[src/rtl/fetch_align_stage.sv]
// fetch_align_stage: extracts left-aligned 3/4-byte instructions from 32-byte i-cache blocks.
// `define FETCH_ALIGN_STITCH_EN to stitch block-straddling instructions; otherwise they drop with misalign_o.
module fetch_align_stage #(
    parameter int FETCH_LAT = 3
) (
    input  logic         clock_i,
    input  logic         reset_i,
    output logic [10:0]  blockAddr_o,
    input  logic [255:0] block_i,
    input  logic         enable_i,
    input  logic         redirect_i,
    input  logic [15:0]  redirectAddr_i,
    output logic [31:0]  instr_o,
    output logic [15:0]  instrAddr_o,
    output logic         valid_o,
    input  logic         ready_i,
    output logic         misalign_o
);
    localparam int CW = $clog2(FETCH_LAT + 1);
`ifdef FETCH_ALIGN_STITCH_EN
    typedef enum logic [1:0] {WAIT, PARSE, STITCH} state_t;
`else
    typedef enum logic [0:0] {WAIT, PARSE} state_t;
`endif
    state_t         state_q, state_d;
    logic [10:0]    blk_q, blk_d;
    logic [4:0]     off_q, off_d;
    logic [CW-1:0]  cnt_q, cnt_d;
    logic [255:0]   block_q, block_d;
    logic [31:0]    instr_q, instr_d;
    logic [15:0]    iaddr_q, iaddr_d;
    logic           valid_q, valid_d;
    logic [31:0]    win;
    logic [2:0]     len;
    logic [5:0]     fin;
    logic           free;
`ifdef FETCH_ALIGN_STITCH_EN
    logic [23:0]    part_q, part_d;
    logic           part_v_q, part_v_d;
    logic [5:0]     n;
    logic [2:0]     st_len;
    logic [31:0]    st;
`else
    logic           mis_q, mis_d;
`endif

    always_comb begin
        state_d = state_q;
        blk_d   = blk_q;
        off_d   = off_q;
        cnt_d   = cnt_q;
        block_d = block_q;
        instr_d = instr_q;
        iaddr_d = iaddr_q;
        valid_d = valid_q && !ready_i;
        free    = !valid_q || ready_i;
        // Bytes beyond the block end read as zero through the 24-bit pad.
        win     = 32'({block_q, 24'b0} >> (9'd248 - {1'b0, off_q, 3'b0}));
        len     = win[31] ? 3'd4 : 3'd3;
        fin     = {1'b0, off_q} + {3'b0, len};
`ifdef FETCH_ALIGN_STITCH_EN
        part_d   = part_q;
        part_v_d = part_v_q;
        n        = 6'd32 - {1'b0, off_q};
        st_len   = part_q[23] ? 3'd4 : 3'd3;
        st       = 32'(({part_q, 32'b0} | ({block_q[255:224], 24'b0} >> {n, 3'b0})) >> 24);
`else
        mis_d    = 1'b0;
`endif
        if (redirect_i) begin
            valid_d = 1'b0;
            blk_d   = redirectAddr_i[15:5];
            off_d   = redirectAddr_i[4:0];
            cnt_d   = '0;
            state_d = WAIT;
`ifdef FETCH_ALIGN_STITCH_EN
            part_v_d = 1'b0;
`endif
        end else if (state_q == WAIT) begin
            if (cnt_q != CW'(FETCH_LAT)) begin
                cnt_d = cnt_q + CW'(1);
            end else if (enable_i) begin
                block_d = block_i;
`ifdef FETCH_ALIGN_STITCH_EN
                state_d = part_v_q ? STITCH : PARSE;
`else
                state_d = PARSE;
`endif
            end
        end else if (state_q == PARSE) begin
            if (free && fin <= 6'd32) begin
                instr_d = win[31] ? win : {win[31:8], 8'h00};
                iaddr_d = {blk_q, off_q};
                valid_d = 1'b1;
                off_d   = fin[4:0];
                if (fin == 6'd32) begin
                    blk_d   = blk_q + 11'd1;
                    cnt_d   = '0;
                    state_d = WAIT;
                end
            end else if (free) begin
                blk_d   = blk_q + 11'd1;
                cnt_d   = '0;
                state_d = WAIT;
`ifdef FETCH_ALIGN_STITCH_EN
                part_d   = win[31:8];
                part_v_d = 1'b1;
`else
                off_d    = '0;
                mis_d    = 1'b1;
`endif
            end
        end
`ifdef FETCH_ALIGN_STITCH_EN
        else if (free) begin
            instr_d  = st_len[2] ? st : {st[31:8], 8'h00};
            iaddr_d  = {blk_q - 11'd1, off_q};
            valid_d  = 1'b1;
            off_d    = 5'({3'b0, st_len} - n);
            part_v_d = 1'b0;
            state_d  = PARSE;
        end
`endif
    end

    always_ff @(posedge clock_i) begin
        if (!reset_i) begin
            state_q <= WAIT;
            blk_q   <= '0;
            off_q   <= '0;
            cnt_q   <= '0;
            block_q <= '0;
            instr_q <= '0;
            iaddr_q <= '0;
            valid_q <= 1'b0;
`ifdef FETCH_ALIGN_STITCH_EN
            part_q   <= '0;
            part_v_q <= 1'b0;
`else
            mis_q    <= 1'b0;
`endif
        end else begin
            state_q <= state_d;
            blk_q   <= blk_d;
            off_q   <= off_d;
            cnt_q   <= cnt_d;
            block_q <= block_d;
            instr_q <= instr_d;
            iaddr_q <= iaddr_d;
            valid_q <= valid_d;
`ifdef FETCH_ALIGN_STITCH_EN
            part_q   <= part_d;
            part_v_q <= part_v_d;
`else
            mis_q    <= mis_d;
`endif
        end
    end

    assign blockAddr_o = blk_q;
    assign instr_o     = instr_q;
    assign instrAddr_o = iaddr_q;
    assign valid_o     = valid_q;
`ifdef FETCH_ALIGN_STITCH_EN
    assign misalign_o  = 1'b0;
`else
    assign misalign_o  = mis_q;
`endif
endmodule

[config.mk]
export PLATFORM = ihp-sg13g2
export DESIGN_NAME = fetch_align_stage
export DESIGN_NICKNAME = d
export VERILOG_FILES = /design/src/rtl/fetch_align_stage.sv
export SDC_FILE = /design/constraint.sdc
export NUM_CORES = 1
export LEC_CHECK = 0
export ABC_AREA = 1
export BUFFER_PORTS_ARGS = -buffer_cell sg13g2_buf_2
export CAP_MARGIN = 20
export CORE_ASPECT_RATIO = 0.6
export CORE_MARGIN = 22
export CORE_UTILIZATION = 45
export DETAILED_ROUTE_END_ITERATION = 7
export PLACE_DENSITY = 0.66
export SKIP_CTS_REPAIR_TIMING = 1
export SLEW_MARGIN = 25
export SYNTH_ARGS = -nofsm -noshare
export SYNTH_HDL_FRONTEND = slang
export SYNTH_SLANG_ARGS = --single-unit
[constraint.sdc]
create_clock -name clock_i -period 3.8 [get_ports clock_i]
set_input_delay 0 -clock clock_i [delete_from_list [all_inputs] [get_ports clock_i]]
set_output_delay 0 -clock clock_i [all_outputs]
set_load 0.02 [all_outputs]
# Word-level counts from Yosys, hierarchy flattened
# Index checks and enable logic that the tools add are counted.
[word_totals]
regBits = 325
input_bits = 277
output_inout_bits = 61
wordCells = 64
[op_classes]
addsub = 4
order_cmp = 1
eq_ne = 5
shift = 1
mux = 25
n_bitwise = 4
reduce_logical = 15
[op_table]
columns = ["cell", "n"]
rows = [
  ["right shift 280 x 9 -> 32 bit", 1],
  ["two-way mux 11 bit", 5],
  ["two-way mux 32 bit", 1],
  ["two-way mux 5 bit", 4],
  ["adder 11 x 1 -> 11 bit, second input constant", 1],
  ["two-way mux 2 bit", 5],
  ["two-way mux 1 bit", 9],
  ["AND reduction 3 bit", 3],
  ["subtractor 8 x 8 -> 9 bit, first input constant", 1],
  ["adder 5 x 3 -> 6 bit", 1],
  ["equality test 6 bit, second input constant", 1],
  ["<= comparator 6 bit, second input constant", 1],
  ["inequality test 3 x 2 -> 1 bit, second input constant", 2],
  ["inverter 1 bit", 4],
  ["AND reduction 4 bit", 1],
  ["nonzero test 2 bit", 2],
  ["OR reduction 4 bit", 1],
  ["two-way mux 3 bit", 1],
  ["inequality test 3 x 1 -> 1 bit, second input constant", 1],
  ["nonzero test 3 bit", 1],
  ["adder 2 x 1 -> 2 bit, second input constant", 1],
  ["logical AND 1 bit", 2],
  ["logical NOT 1 bit", 2],
  ["inequality test 2 bit, second input constant", 1],
  ["3 further kinds", 3],
]

# Depth between registers and ports, before layout
# Gate-level depths: netlist of run 1.
[logic_depth]
word_depth = 9
ltp_mapped = 20
mapped_depth_nobuf = 15

# Worst setup path before layout of run 1
# OpenSTA, ideal clock, no wires.
[synth_timing]
kind = "reg-to-reg"
from = "register off_q[0]"
to = "register iaddr_q[10], in the netlist instrAddr_o[10]"
setup_time_ps = 128
arrival_time_ps = 1436
required_ps = 3672
slack_ps = 2236
stages_incl_launch_ff = 19
n_path_buf = 6
synth_period_minus_slack_ps = 1564
path_cell_list = "dfrbpq_1 buf_8 buf_16 o21ai_1 nand2_1 nor2b_1 nand2_1 nand3_1 nand3_1 buf_2 nor2b_1 nor3_2 nand3_1 buf_4 nand2_2 buf_8 buf_16 nand2_2 a21oi_2"
[synth_between]
elab_chain_cells = 7
[synth_lines]
columns = ["element", "line", "text"]
rows = [
  ["from (decl)", "27", "logic [4:0] off_q, off_d;"],
  ["from (signal assigned)", "130", "off_q <= '0;"],
  ["from (signal assigned)", "145", "off_q <= off_d;"],
  ["subtractor 8 x 8 -> 9 bit", "58", "win = 32'({block_q, 24'b0} >> (9'd248 - {1'b0, off_q, 3'b0}));"],
  ["right shift 280 x 9 -> 32 bit", "58", ""],
  ["two-way mux 3 bit", "59", "len = win[31] ? 3'd4 : 3'd3;"],
  ["adder 5 x 3 -> 6 bit *", "60", "fin = {1'b0, off_q} + {3'b0, len};"],
  ["<= comparator 6 bit *", "91", "if (free && fin <= 6'd32) begin"],
  ["logical AND 1 bit *", "91", ""],
  ["AND reduction 3 bit (no source line) *", "-", ""],
  ["to (signal assigned)", "149", "iaddr_q <= iaddr_d;"],
  ["to (decl)", "31", "logic [15:0] iaddr_q, iaddr_d;"],
]
# Mark *: on every way between the ends. The rest lies on a longest branch, timed or not.
# A chain may end at the register's enable or synchronous reset.

# Worst setup path in the final report of run 1
[layout_timing]
from = "register off_q[0]"
to = "register instr_q[5], in the netlist instr_o[5]"
[layout_between]
elab_chain_cells = 7
word_cells_on_any_way = 8
cone_classes = "add/sub (2); order compare (1); shift (1); mux (2); reduce/logical (2)"
[layout_lines]
columns = ["element", "line", "text"]
rows = [
  ["subtractor 8 x 8 -> 9 bit", "58", ""],
  ["right shift 280 x 9 -> 32 bit", "58", ""],
  ["two-way mux 3 bit", "59", ""],
  ["adder 5 x 3 -> 6 bit", "60", ""],
  ["<= comparator 6 bit", "91", ""],
  ["logical AND 1 bit", "91", ""],
  ["AND reduction 3 bit (no source line)", "-", ""],
  ["to (signal assigned)", "148", "instr_q <= instr_d;"],
  ["to (decl)", "30", "logic [31:0] instr_q, instr_d;"],
]
# Parallel ways exist; a longest one is shown, timed or not.

==> results.md, run 1 <==
- Fmax: 343.1 MHz
- Max-slew violations: 0
- Placed instance area: 43400 µm²
- I/O Buffers: 337
- Clk pwr share: 37.3%
- Row count: 59
- Longest Clk Path Bufs: 3
- Post-Place Setup Slack: 990.6 ps
- Pwr Total: 8868 µW
- Cells on worst reg2reg path: 17
- Library cells used by synthesis: 32
- Layout area overhead: 33.80%
- Switching Fraction: 18.35%
- Routed len/inst: 30.46 µm
- Worst Setup Start Kind: flop
- Post-synthesis simple-gate area fraction: 16.76%
- Vias in the first global route: 22925
- NetSw: 1627 µW
- Worst rel slew slack: 69.89%
- Initial DRC Count: 1990
- Vias: 24188
- Gr usage total: 12.93%
- Die Span Y: 268.2 µm
- Most common cell on crit path: buf_1
- Post-route insts no fill: 3967
- WHS Endpoint: block_q[38]$_SDFFE_PN0P_
- # Taps: 0
- Hold depth: 3
- Fin Setup TNS: 0 ps
- Initial core utilization: 45.26%
- DRC violations left: 0
- Clock-pin slew on the worst setup and hold paths: 30 ps
- Final setup fails: 0
- Cells after Synth: 2866
- Gpl congestion: 0.5958
- Crit Path Class: reg -> reg
- CTS Buf Count: 50
- Sequential share of power: 52.7%
- Reg-to-reg slack, setup: 890 ps
- Mux contribution to synthesized area: 0.04814%
- Worst r2r src: off_q[0]$_SDFFE_PN0P_
- Main synth FF type: dfrbpq_1
- Crit-path cells: buf_1 -> buf_1 -> buf_1 -> buf_1 -> o21ai_1 -> a21oi_1 -> nand3_1 -> nand2_2 -> nand3_1 -> nor2b_1 -> nor3_2 -> nand3_1 -> buf_1 -> buf_1 -> buf_1 -> nand3_1 -> a21oi_2
- Min Tclk post-route: 2915 ps
- Max-fanout violation count: 0
- Main combinational cell family by area after synthesis: compound AO/OA/AOI/OAI gates
- Hold Vio Cnt, Final: 0
- Nature of the critical path endpoint: flop
- Hold Path Class: in -> reg
- Pwr dens: 175.9 nW/µm²
- Largest fanout on the critical path: 8
- Die W: 417.6 µm
- Worst EP required: 3960 ps
- Dpl cells: 3638
- Largest net degree at the start of global routing: 9
- First-pass GRT wire length: 167.9 mm
- Vias per inst: 6.097
- GRT Residual Overflow: 0
- CTS tree: done
- Antenna viol nets, final: 0
- Root Buffer: buf_16
- Initial antenna violation count: 0
- Final WS setup: 885.5 ps
- Worst Min Path Start: block_i[38]
- Seq cells post-synth: 325
- XOR/XNOR Fraction of Synth Area: 0.3851%
- Fin crit share: 76.70%
- Internal power: 7239 µW
- RSZ-0062 raised after global routing: false
- Avg Cell Area, Syn: 13.15 µm²
- Ratio of cells with drive above 1 in the final layout: 11.34%
- Clock latency on the worst-skew pair: 290 ps
- Compound-Gate Fraction of Synth Area: 29.65%
- DR pass1 iterations: 5
- Status: complete, no violations
- CTS Sinks: 325
- # diodes: 0
- Setup Skew: 11.58 ps
- WL final: 120.8 mm
- P_leak: 2.355 µW
- Synthesis Warnings: 1
- DPL Wire Length: 98.17 mm
- Max Cap Viol: 0
- Worst r2r dst: instr_o[5]$_SDFFE_PN0P_
- Net count, final: 4238
- # H-tree levels: 3
- Die area: 112000 µm²
- Crit-path max cell delay: 280 ps
- Mapped Area: 37690 µm²
- Top-Level Pins: 338
- Tightest Pin Transition: 755.1 ps
- Sequential share of the synthesized area: 42.24%
- Slowest-stage cell, CP: dfrbpq_1
- CP arrival: 3070 ps
- Peak supply drop: 7809 µV
- Gate power share: 10.0%
- CORE AREA: 83280 µm²
- Design area: 50430 µm²
-- worst max-delay path by stage --
stage	startpoint	endpoint	slack, ps	depth (start not counted)
floorplan	off_q[0]$_SDFFE_PN0P_	instrAddr_o[10]$_SDFFE_PN0P_	2240	18
global placement	off_q[0]$_SDFFE_PN0P_	instr_o[15]$_SDFFE_PN0P_	1130	17
detailed placement	off_q[0]$_SDFFE_PN0P_	instr_o[5]$_SDFFE_PN0P_	990	17
CTS	off_q[0]$_SDFFE_PN0P_	instr_o[5]$_SDFFE_PN0P_	970	17
global route	off_q[0]$_SDFFE_PN0P_	instr_o[5]$_SDFFE_PN0P_	680	17
finish	off_q[0]$_SDFFE_PN0P_	instr_o[5]$_SDFFE_PN0P_	890	17
-- final cells by class --
class / instances / area [µm²]
clock buffers: 58 / 2609
fillers: 4544 / 32850
inverters: 281 / 1548
multi-input cells: 1978 / 17660
flip-flops and latches: 325 / 15920
tie cells: 325 / 2359
repair buffers: 1000 / 10340
-- power groups by stage --
stage | clock (µW) | combinational (µW) | sequential [µW]
after floorplan | 0 | 403 | 4710
after global placement | 0 | 669 | 4710
after detailed placement | 0 | 677 | 4710
after CTS | 3310 | 681 | 4680
after global routing | 3430 | 953 | 4680
final | 3300 | 887 | 4680
-- Yosys cell counts, types with 6 or more instances --
cell,n,area (µm²)
a22oi_1,58,629.2
nor3_1,15,136.1
and2_1,18,163.3
nor2b_1,9,81.65
o21ai_1,606,5498
nor2_1,56,406.4
a221oi_1,37,537.1
a21oi_1,461,4182
nand2_2,24,261.3
inv_1,277,1508
buf_8,13,306.6
xnor2_1,6,87.09
nand2b_1,20,181.4
buf_2,62,562.5
buf_1,196,1422
dfrbpq_1,325,15920
a21oi_2,20,290.3
buf_4,6,87.09
nand2_1,412,2990
nand3_1,219,1987
-- cell usage in the layout, fill, tap and decap left out, types with 219 or more instances in the layout --
master,Yosys,layout
o21ai_1,606,606
a21oi_1,461,461
nand2_1,412,412
buf_1,196,389
buf_2,62,339
dfrbpq_1,325,325
tiehi,1,325
inv_1,277,277
dlygate4sd3_1,0,271
nand3_1,219,219
-- critical path, delay by kind of cell, from the launching register on --
family	cells	cell delay [ps]
AO/OA/AOI/OAI	3	360
buffers and inverters	7	1320
AND/OR/NAND/NOR	7	840
flip-flops	1	280
-- routing by layer --
metal | GRT usage (%) | routed length (µm) | vias to the layer above
Metal1 | - | - | 11889
Metal4 | 0.2445 | 6486 | 109
Metal3 | 23.06 | 56920 | 1114
Metal2 | 28.28 | 55650 | 11076
Metal5 | 0.5458 | 1782 | -
-- through the flow --
stage | hold slack [ps] | util, %
floorplan | 140.9 | -
global placement | 206.6 | 52.11
detailed placement | 208.3 | 52.11
CTS | -123.3 | 55.24
global route | 3.037 | 60.55
finish | 20.63 | 60.55
-- sequential cells by signal, indices dropped and copies added, names as in the netlist --
name / flops
misalign_o: 1
valid_o: 1
cnt_q: 2
instrAddr_o: 16
state_q: 1
off_q: 5
blockAddr_o: 11
instr_o: 32
block_q: 256
-- cell families after synthesis --
family / Yosys count
and+or+nand+nor: 782
DFF: 325
xor gates and xnor gates: 10
muxes: 1
AOI/OAI and AO/OA: 1185
other: 1
buffers and inverters: 562
Power figures use the tool's default switching activity.
==> run 2, diff against run 1 <==
- ABC_AREA: 1 -> 0
- PLACE_DENSITY: 0.66 -> 0.65
- clock period: 3.8 -> 2.8 ns (I/O delays scaled with it)
==> run 2 against run 1 <==
Compared with the run above:
- hold slack improved by 35 ps
- global-route usage is 1.1 points lower
- utilization shrank 1.1 points
- first-iteration DRC count down 43%
- final cell count is 18% lower
- setup slack got worse by 560 ps
- synthesized area up 6.0%
- clock skew fell by 0.87 ps
- maximum frequency increased by 18%
- die area grew 5.2%
- total power grew 36%
- combinational power rose by 39%
- critical endpoint is now instr_o[16]$_SDFFE_PN0P_
==> results.md, run 2 <==
- Row count: 60 (+1.7%)
- Reg-to-reg slack, setup: 320 ps (-560 ps)
- Most frequent cells in the layout: buf_2, a21oi_1, dfrbpq_1, tiehi, nand2_1
- RSZ-0062 raised after global routing: false
- Routed len/inst: 35.47 µm (+16%)
- CTS Buf Count: 50 (unchanged)
- CP arrival: 2630 ps (-440 ps)
- # diodes: 0 (unchanged)
- CORE AREA: 87200 µm² (+4.7%)
- Crit-path max cell delay: 480 ps (+200 ps)
- Cells on worst reg2reg path: 10 (-7)
- WL final: 114.9 mm (-4.9%)
- Die W: 428.6 µm (+2.6%)
- Clock latency on the worst-skew pair: 290 ps (about the same)
- DR WL Metal4: 3.580 mm (-45%)
- Vias in the first global route: 19686 (-14%)
- Yosys top cell area share: 39.86% (-2.4 points)
- Die area: 117800 µm² (+5.2%)
- Ratio of cells with drive above 1 in the final layout: 13.86% (+2.5 points)
- Min Tclk post-route: 2479 ps (-435.7 ps)
- Setup crit start: off_q[1]$_SDFFE_PN0P_
- Antenna viol nets, final: 0 (unchanged)
- Metal3 wire length: 56.85 mm (-0.12%)
- Hold Vio Cnt, Final: 0 (unchanged)
- Worst EP required: 2950 ps (-1010 ps)
- DRC violations left: 0 (unchanged)
- Sequential share of the synthesized area: 39.86% (-2.4 points)
- Main synth FF type: dfrbpq_1
- Placed instance area: 44730 µm² (+3.1%)
- Vias per inst: 6.059 (-0.63%)
- Root Buffer: buf_16
- Seq cells post-synth: 325 (unchanged)
- Internal power: 10070 µW (+39%)
- Largest net degree at the start of global routing: 9 (unchanged)
- Peak supply drop: 6983 µV (-11%)
- P_leak: 2.555 µW (+8.5%)
- Nature of the critical path endpoint: flop
- Max-fanout violation count: 0 (unchanged)
- Worst r2r src: off_q[1]$_SDFFE_PN0P_
- Longest Clk Path Bufs: 3 (unchanged)
- Most common cell on crit path: buf_2
- Initial core utilization: 45.81% (+0.55 points)
- Count leader, synth: a21oi_1
- Avg Cell Area, Syn: 17.79 µm² (+35%)
- Final setup fails: 0 (unchanged)
- DPL Wire Length: 93.86 mm (-4.4%)
- Status: complete, no violations
- Synthesis Warnings: 1 (unchanged)
- Post-layout util: 59.45% (-1.1 points)
- Die Span Y: 274.8 µm (+2.5%)
- Library cells used by synthesis: 36 (+13%)
- Layout area overhead: 29.80%
- Sequential share of power: 52.6% (about the same)
- GRT Residual Overflow: 0 (unchanged)
- Setup Skew: 10.71 ps (-0.8710 ps)
- Largest register FFs: 256 (unchanged)
- CTS tree: done
- Area leader, netlist: dfrbpq_1
- Tightest Pin Transition: 565.1 ps (-190.0 ps)
- Crit Path Class: reg -> reg
- Wl on Metal2: 54.05 mm (-2.9%)
- Fin crit share: 88.53% (+12 points)
- Top layer in use: Metal5
- Gr usage total: 11.84% (-1.1 points)
- Reg with most FFs: block_q
- Worst rel slew slack: 77.46% (+7.6 points)
- # Taps: 0 (unchanged)
- Cells after Synth: 2245 (-22%)
- Fin Setup TNS: 0 ps (unchanged)
- Worst Setup EP: instr_o[16]$_SDFFE_PN0P_
- Commonest non-fill, non-tap cell in the layout: buf_2
- Mapped Area: 39940 µm² (+6.0%)
- Pwr Total: 12050 µW (+36%)
- First-pass GRT wire length: 157.9 mm (-6.0%)
- Gate power share: 10.2% (+0.2 points)
- Worst Setup Start Kind: flop
- Switching Fraction: 16.40% (-2.0 points)
- Max-slew violations: 0 (unchanged)
- Top cells by area in the synthesized netlist: dfrbpq_1, mux4_1, mux2_1
- CTS Sinks: 325 (unchanged)
- Top cells by count, synth: a21oi_1, dfrbpq_1, nand2_1, nand2b_1, buf_1
- Crit-path cells: buf_2 -> mux2_2 -> mux4_1 -> a21oi_2 -> a21o_1 -> a221oi_1 -> buf_2 -> buf_1 -> nor2_1 -> nor3_2
- Gpl congestion: 0.5823 (-2.3%)
- Worst r2r dst: instr_o[16]$_SDFFE_PN0P_
- Initial DRC Count: 1127 (-43%)
- DR pass1 iterations: 5 (unchanged)
- # H-tree levels: 3 (unchanged)
- Initial antenna violation count: 0 (unchanged)
- Max Cap Viol: 0 (unchanged)
- Top-Level Pins: 338 (unchanged)
- Fmax: 403.4 MHz (+18%)
- Pwr dens: 232.5 nW/µm² (+32%)
- Hold_ws: 55.88 ps (+35.25 ps)
- Design area: 51840 µm² (+2.8%)
- Vias: 19625 (-19%)
- NetSw: 1977 µW (+21%)
- Slowest-stage cell, CP: a221oi_1
- Clk pwr share: 37.2% (about the same)
- Net count, final: 3510 (-17%)
- Hold Path Class: in -> reg
- Clock-pin slew on the worst setup and hold paths: 30 ps (about the same)
- Largest fanout on the critical path: 8 (unchanged)
- I/O Buffers: 337 (unchanged)
[run 2: changes by cell type after synthesis, moves of 174 or more]
cell	before	now
mux2_1	1	192
inv_1	277	7
nand3_1	219	42
mux4_1	0	174
nand2b_1	20	277
o21ai_1	606	64
[run 2: worst min-delay path by stage]
stage                            start                   endpoint  cells past startpoint
final                       redirect_i      off_q[4]$_SDFFE_PN0P_                      3
after global routing           reset_i      misalign_o$_SDFF_PP0_                      3
after CTS                 block_i[193]  block_q[193]$_SDFFE_PN0P_                      3
after detailed placement   block_i[72]   block_q[72]$_SDFFE_PN0P_                      3
after global placement    block_i[218]  block_q[218]$_SDFFE_PN0P_                      3
after floorplan             block_i[0]    block_q[0]$_SDFFE_PN0P_                      2
[run 2: layer usage]
metal   track usage, %  vias to the layer above
Metal1               -                     9934
Metal2           25.01                     9149
Metal3           21.97                      516
Metal4          0.4359                       26
Metal5          0.1463                        -
[run 2: cell families (layout without fill, tap and decap cells)]
logic type / Yosys count / count (layout) / synth area share [%]
simple gates: 806 / 806 / 17.18
flops: 325 / 325 / 39.86
other cells: 1 / 325 / 0.01817
compound gates: 417 / 417 / 9.697
buf+inv: 315 / 985 / 7.323
mux: 370 / 370 / 25.52
xor+xnor: 11 / 11 / 0.3998
[run 2: worst max-delay path, delay by kind of cell, from the launching register on]
| family | cells | cell delay (ps) |
|---|---|---|
| AO/OA/AOI/OAI | 3 | 780 |
| buffers and inverters | 3 | 630 |
| multiplexers | 2 | 390 |
| flip-flops | 1 | 300 |
| AND/OR/NAND/NOR | 2 | 230 |
[run 2: per-stage QoR]
| stage | cells | setup WS, ps |
|---|---|---|
| 3_5_place_dp | 2905 | 414.9 |
| 6_report | 3239 | 321.2 |
| 4_1_cts | 2963 | 361.9 |
| 2_1_floorplan | 2569 | 1156 |
| 5_1_grt | 3239 | 206.9 |
| 3_3_place_gp | 2905 | 409.7 |
[run 2: power groups by stage]
stage	Clock (µW)	Combinational, µW	Sequential (µW)
5_1_grt	4660	1280	6340
3_3_place_gp	0	943	6390
6_report	4480	1230	6340
3_5_place_dp	0	957	6390
2_1_floorplan	0	729	6380
4_1_cts	4500	958	6340
[run 2: layout make-up]
class                   count  area, µm²
clock buffers              58       2609
fillers                  4442      35360
inverters                  10      59.88
multi-input cells        1604      21090
flip-flops and latches    325      15920
tie cells                 325       2359
repair buffers            917       9807
==> run 3, diff against run 2 <==
- ABC_AREA: 0 -> 1
- PLACE_DENSITY: 0.65 -> 0.66
==> run 3 against run 2 <==
Compared with the run above:
- clock power is essentially flat
- critical path depth grew 4
- utilization grew 1.2 points
- total power is essentially flat
- sequential power is essentially flat
- clock skew shrank 2.2 ps
- setup slack lost 62 ps
- die area shrank 4.9%
- register-to-register slack lost 60 ps
- global-route usage grew 1.1 points
- critical path type unchanged
==> results.md, run 3 (same netlist as run 1, synthesis figures left out) <==
- Status: complete, no violations
- Most frequent cells in the layout: o21ai_1, a21oi_1, nand2_1, buf_1, buf_2
- DR pass1 iterations: 5 (unchanged)
- Ratio of cells with drive above 1 in the final layout: 11.59% (-2.3 points)
- Clock-pin slew on the worst setup and hold paths: 30 ps (about the same)
- Routed len/inst: 30.59 µm (-14%)
- Net count, final: 4240 (+21%)
- Pwr Total: 12040 µW (about the same)
- Dpl cells: 3639 (+25%)
- Switching Fraction: 18.38% (+2.0 points)
- Hold Path Class: in -> reg
- Multi-input gate area: 17660 µm² (-16%)
- Commonest non-fill, non-tap cell in the layout: o21ai_1
- Max Cap Viol: 0 (unchanged)
- GRT Residual Overflow: 0 (unchanged)
- CORE AREA: 83280 µm² (-4.5%)
- Fillers: 4445 (+0.068%)
- Layout area overhead: 34.06%
- CTS Sinks: 325 (unchanged)
- NetSw: 2213 µW (+12%)
- Fin Setup TNS: 0 ps (unchanged)
- Worst Setup Start Kind: flop
- Largest register FFs: 256 (unchanged)
- Longest Clk Path Bufs: 3 (unchanged)
- # diodes: 0 (unchanged)
- Gpl congestion: 0.6018 (+3.3%)
- RSZ-0062 raised after global routing: false
- Design area: 50530 µm² (-2.5%)
- Die Span Y: 268.2 µm (-2.4%)
- Fin crit share: 90.73% (+2.2 points)
- Clk pwr share: 37.2% (about the same)
- Worst EP required: 2960 ps (about the same)
- Antenna viol nets, final: 0 (unchanged)
- Clock latency on the worst-skew pair: 280 ps (about the same)
- Internal power: 9826 µW (-2.5%)
- Min Tclk post-route: 2540 ps (+61.60 ps)
- Initial core utilization: 45.26% (-0.55 points)
- Nature of the critical path endpoint: flop
- Peak supply drop: 10360 µV (+48%)
- WL final: 121.4 mm (+5.7%)
- Setup Skew: 8.535 ps (-2.177 ps)
- Placed instance area: 43480 µm² (-2.8%)
- Vias: 24073 (+23%)
- # H-tree levels: 3 (unchanged)
- Crit Path Class: reg -> reg
- Die area: 112000 µm² (-4.9%)
- Top-Level Pins: 338 (unchanged)
- Final setup fails: 0 (unchanged)
- DRC violations left: 0 (unchanged)
- # Taps: 0 (unchanged)
- Row count: 59 (-1.7%)
- P_leak: 2.375 µW (-7.1%)
- I/O Buffers: 337 (unchanged)
- Largest net degree at the start of global routing: 9 (unchanged)
- Vias in the first global route: 22577 (+15%)
- Gate power share: 10.1% (about the same)
- Fmax: 393.6 MHz (-2.4%)
- First-pass GRT wire length: 167.6 mm (+6.1%)
- Gr usage total: 12.93% (+1.1 points)
- Vias per inst: 6.065 (+0.10%)
- Initial antenna violation count: 0 (unchanged)
- Max-fanout violation count: 0 (unchanged)
- Largest fanout on the critical path: 8 (unchanged)
- Die W: 417.6 µm (-2.6%)
- Pwr dens: 238.3 nW/µm² (+2.5%)
- Root Buffer: buf_16
- Hold Vio Cnt, Final: 0 (unchanged)
- Tightest Pin Transition: 548.6 ps (-16.45 ps)
- CTS Buf Count: 50 (unchanged)
- Sequential share of power: 52.7% (about the same)
- Initial DRC Count: 2007 (+78%)
- Reg with most FFs: block_q
- Post-route insts no fill: 3969 (+23%)
- CP arrival: 2700 ps (+70 ps)
- Max-slew violations: 0 (unchanged)
- DPL Wire Length: 98.78 mm (+5.2%)
- CTS tree: done
- Sequential Area: 15920 µm² (unchanged)
- Worst rel slew slack: 78.12% (+0.66 points)
==> run 3: changes by cell type in the layout (fill, tap and decap cells not counted), sizes merged, moves of 27 or more <==
cell,previous run,this run
o21ai,64,606
inv,10,281
nand2b,277,20
mux2,196,1
nand3,42,219
mux4,174,0
a21oi,330,481
nand2,317,436
buf,699,788
a22oi,12,58
a221oi,10,37
==> run 3: cell type report <==
class,instances,area share (%)
sequential,325,31.51
clock buffer,58,5.164
tie,325,4.668
timing repair buffer,1002,20.65
multi-input combinational,1978,34.94
inverter,281,3.063
==> run 3: power by group through the flow <==
| stage | Sequential (µW) | Clock, µW | Combinational [µW] |
|---|---|---|---|
| 5_1_grt | 6350 | 4650 | 1300 |
| 4_1_cts | 6350 | 4490 | 924 |
| 2_1_floorplan | 6390 | 0 | 547 |
| 3_5_place_dp | 6400 | 0 | 919 |
| 6_report | 6350 | 4480 | 1210 |
| 3_3_place_gp | 6400 | 0 | 906 |
==> run 3: critical path: stages, from the launching register on <==
cell and delay, ps:
dfrbpq_1 280, buf_1 210, buf_1 210, buf_2 170
buf_2 130, buf_1 160, buf_1 190, o21ai_1 140
a22oi_1 130, a21oi_1 100, o21ai_1 250, nor2b_1 220
nand3_1 120, nand2_1 60, nor2_1 40
==> run 3: final timing paths <==
path	slack, ps	end	cells past startpoint	from
hold reg to reg	290	instr_o[29]$_SDFFE_PN0P_	2	instr_o[29]$_SDFFE_PN0P_
setup reg to reg	260	instr_o[22]$_SDFFE_PN0P_	14	off_q[0]$_SDFFE_PN0P_
hold / removal	30	block_q[75]$_SDFFE_PN0P_	3	block_i[75]
setup / recovery	260	instr_o[22]$_SDFFE_PN0P_	14	off_q[0]$_SDFFE_PN0P_
==> run 3: metrics by stage <==
step	setup slack [ps]	hold WS, ps	utilization [%]
2_1_floorplan	1236	140.9	-
3_3_place_gp	473.1	206.9	52.20
3_5_place_dp	392.3	209.3	52.20
4_1_cts	399.4	-133.5	55.34
5_1_grt	121.0	10.44	60.67
6_report	259.6	25.03	60.67
==> run 3: layer usage <==
layer / up-vias / share of wire, % / wire length [µm] / global-route usage (%)
Metal5: - / 1.1 / 1276 / 0.3029
Metal4: 94 / 5.3 / 6404 / 0.2445
Metal3: 1059 / 47 / 57540 / 23.37
Metal2: 11028 / 46 / 56190 / 28.21
Metal1: 11892 / - / - / -
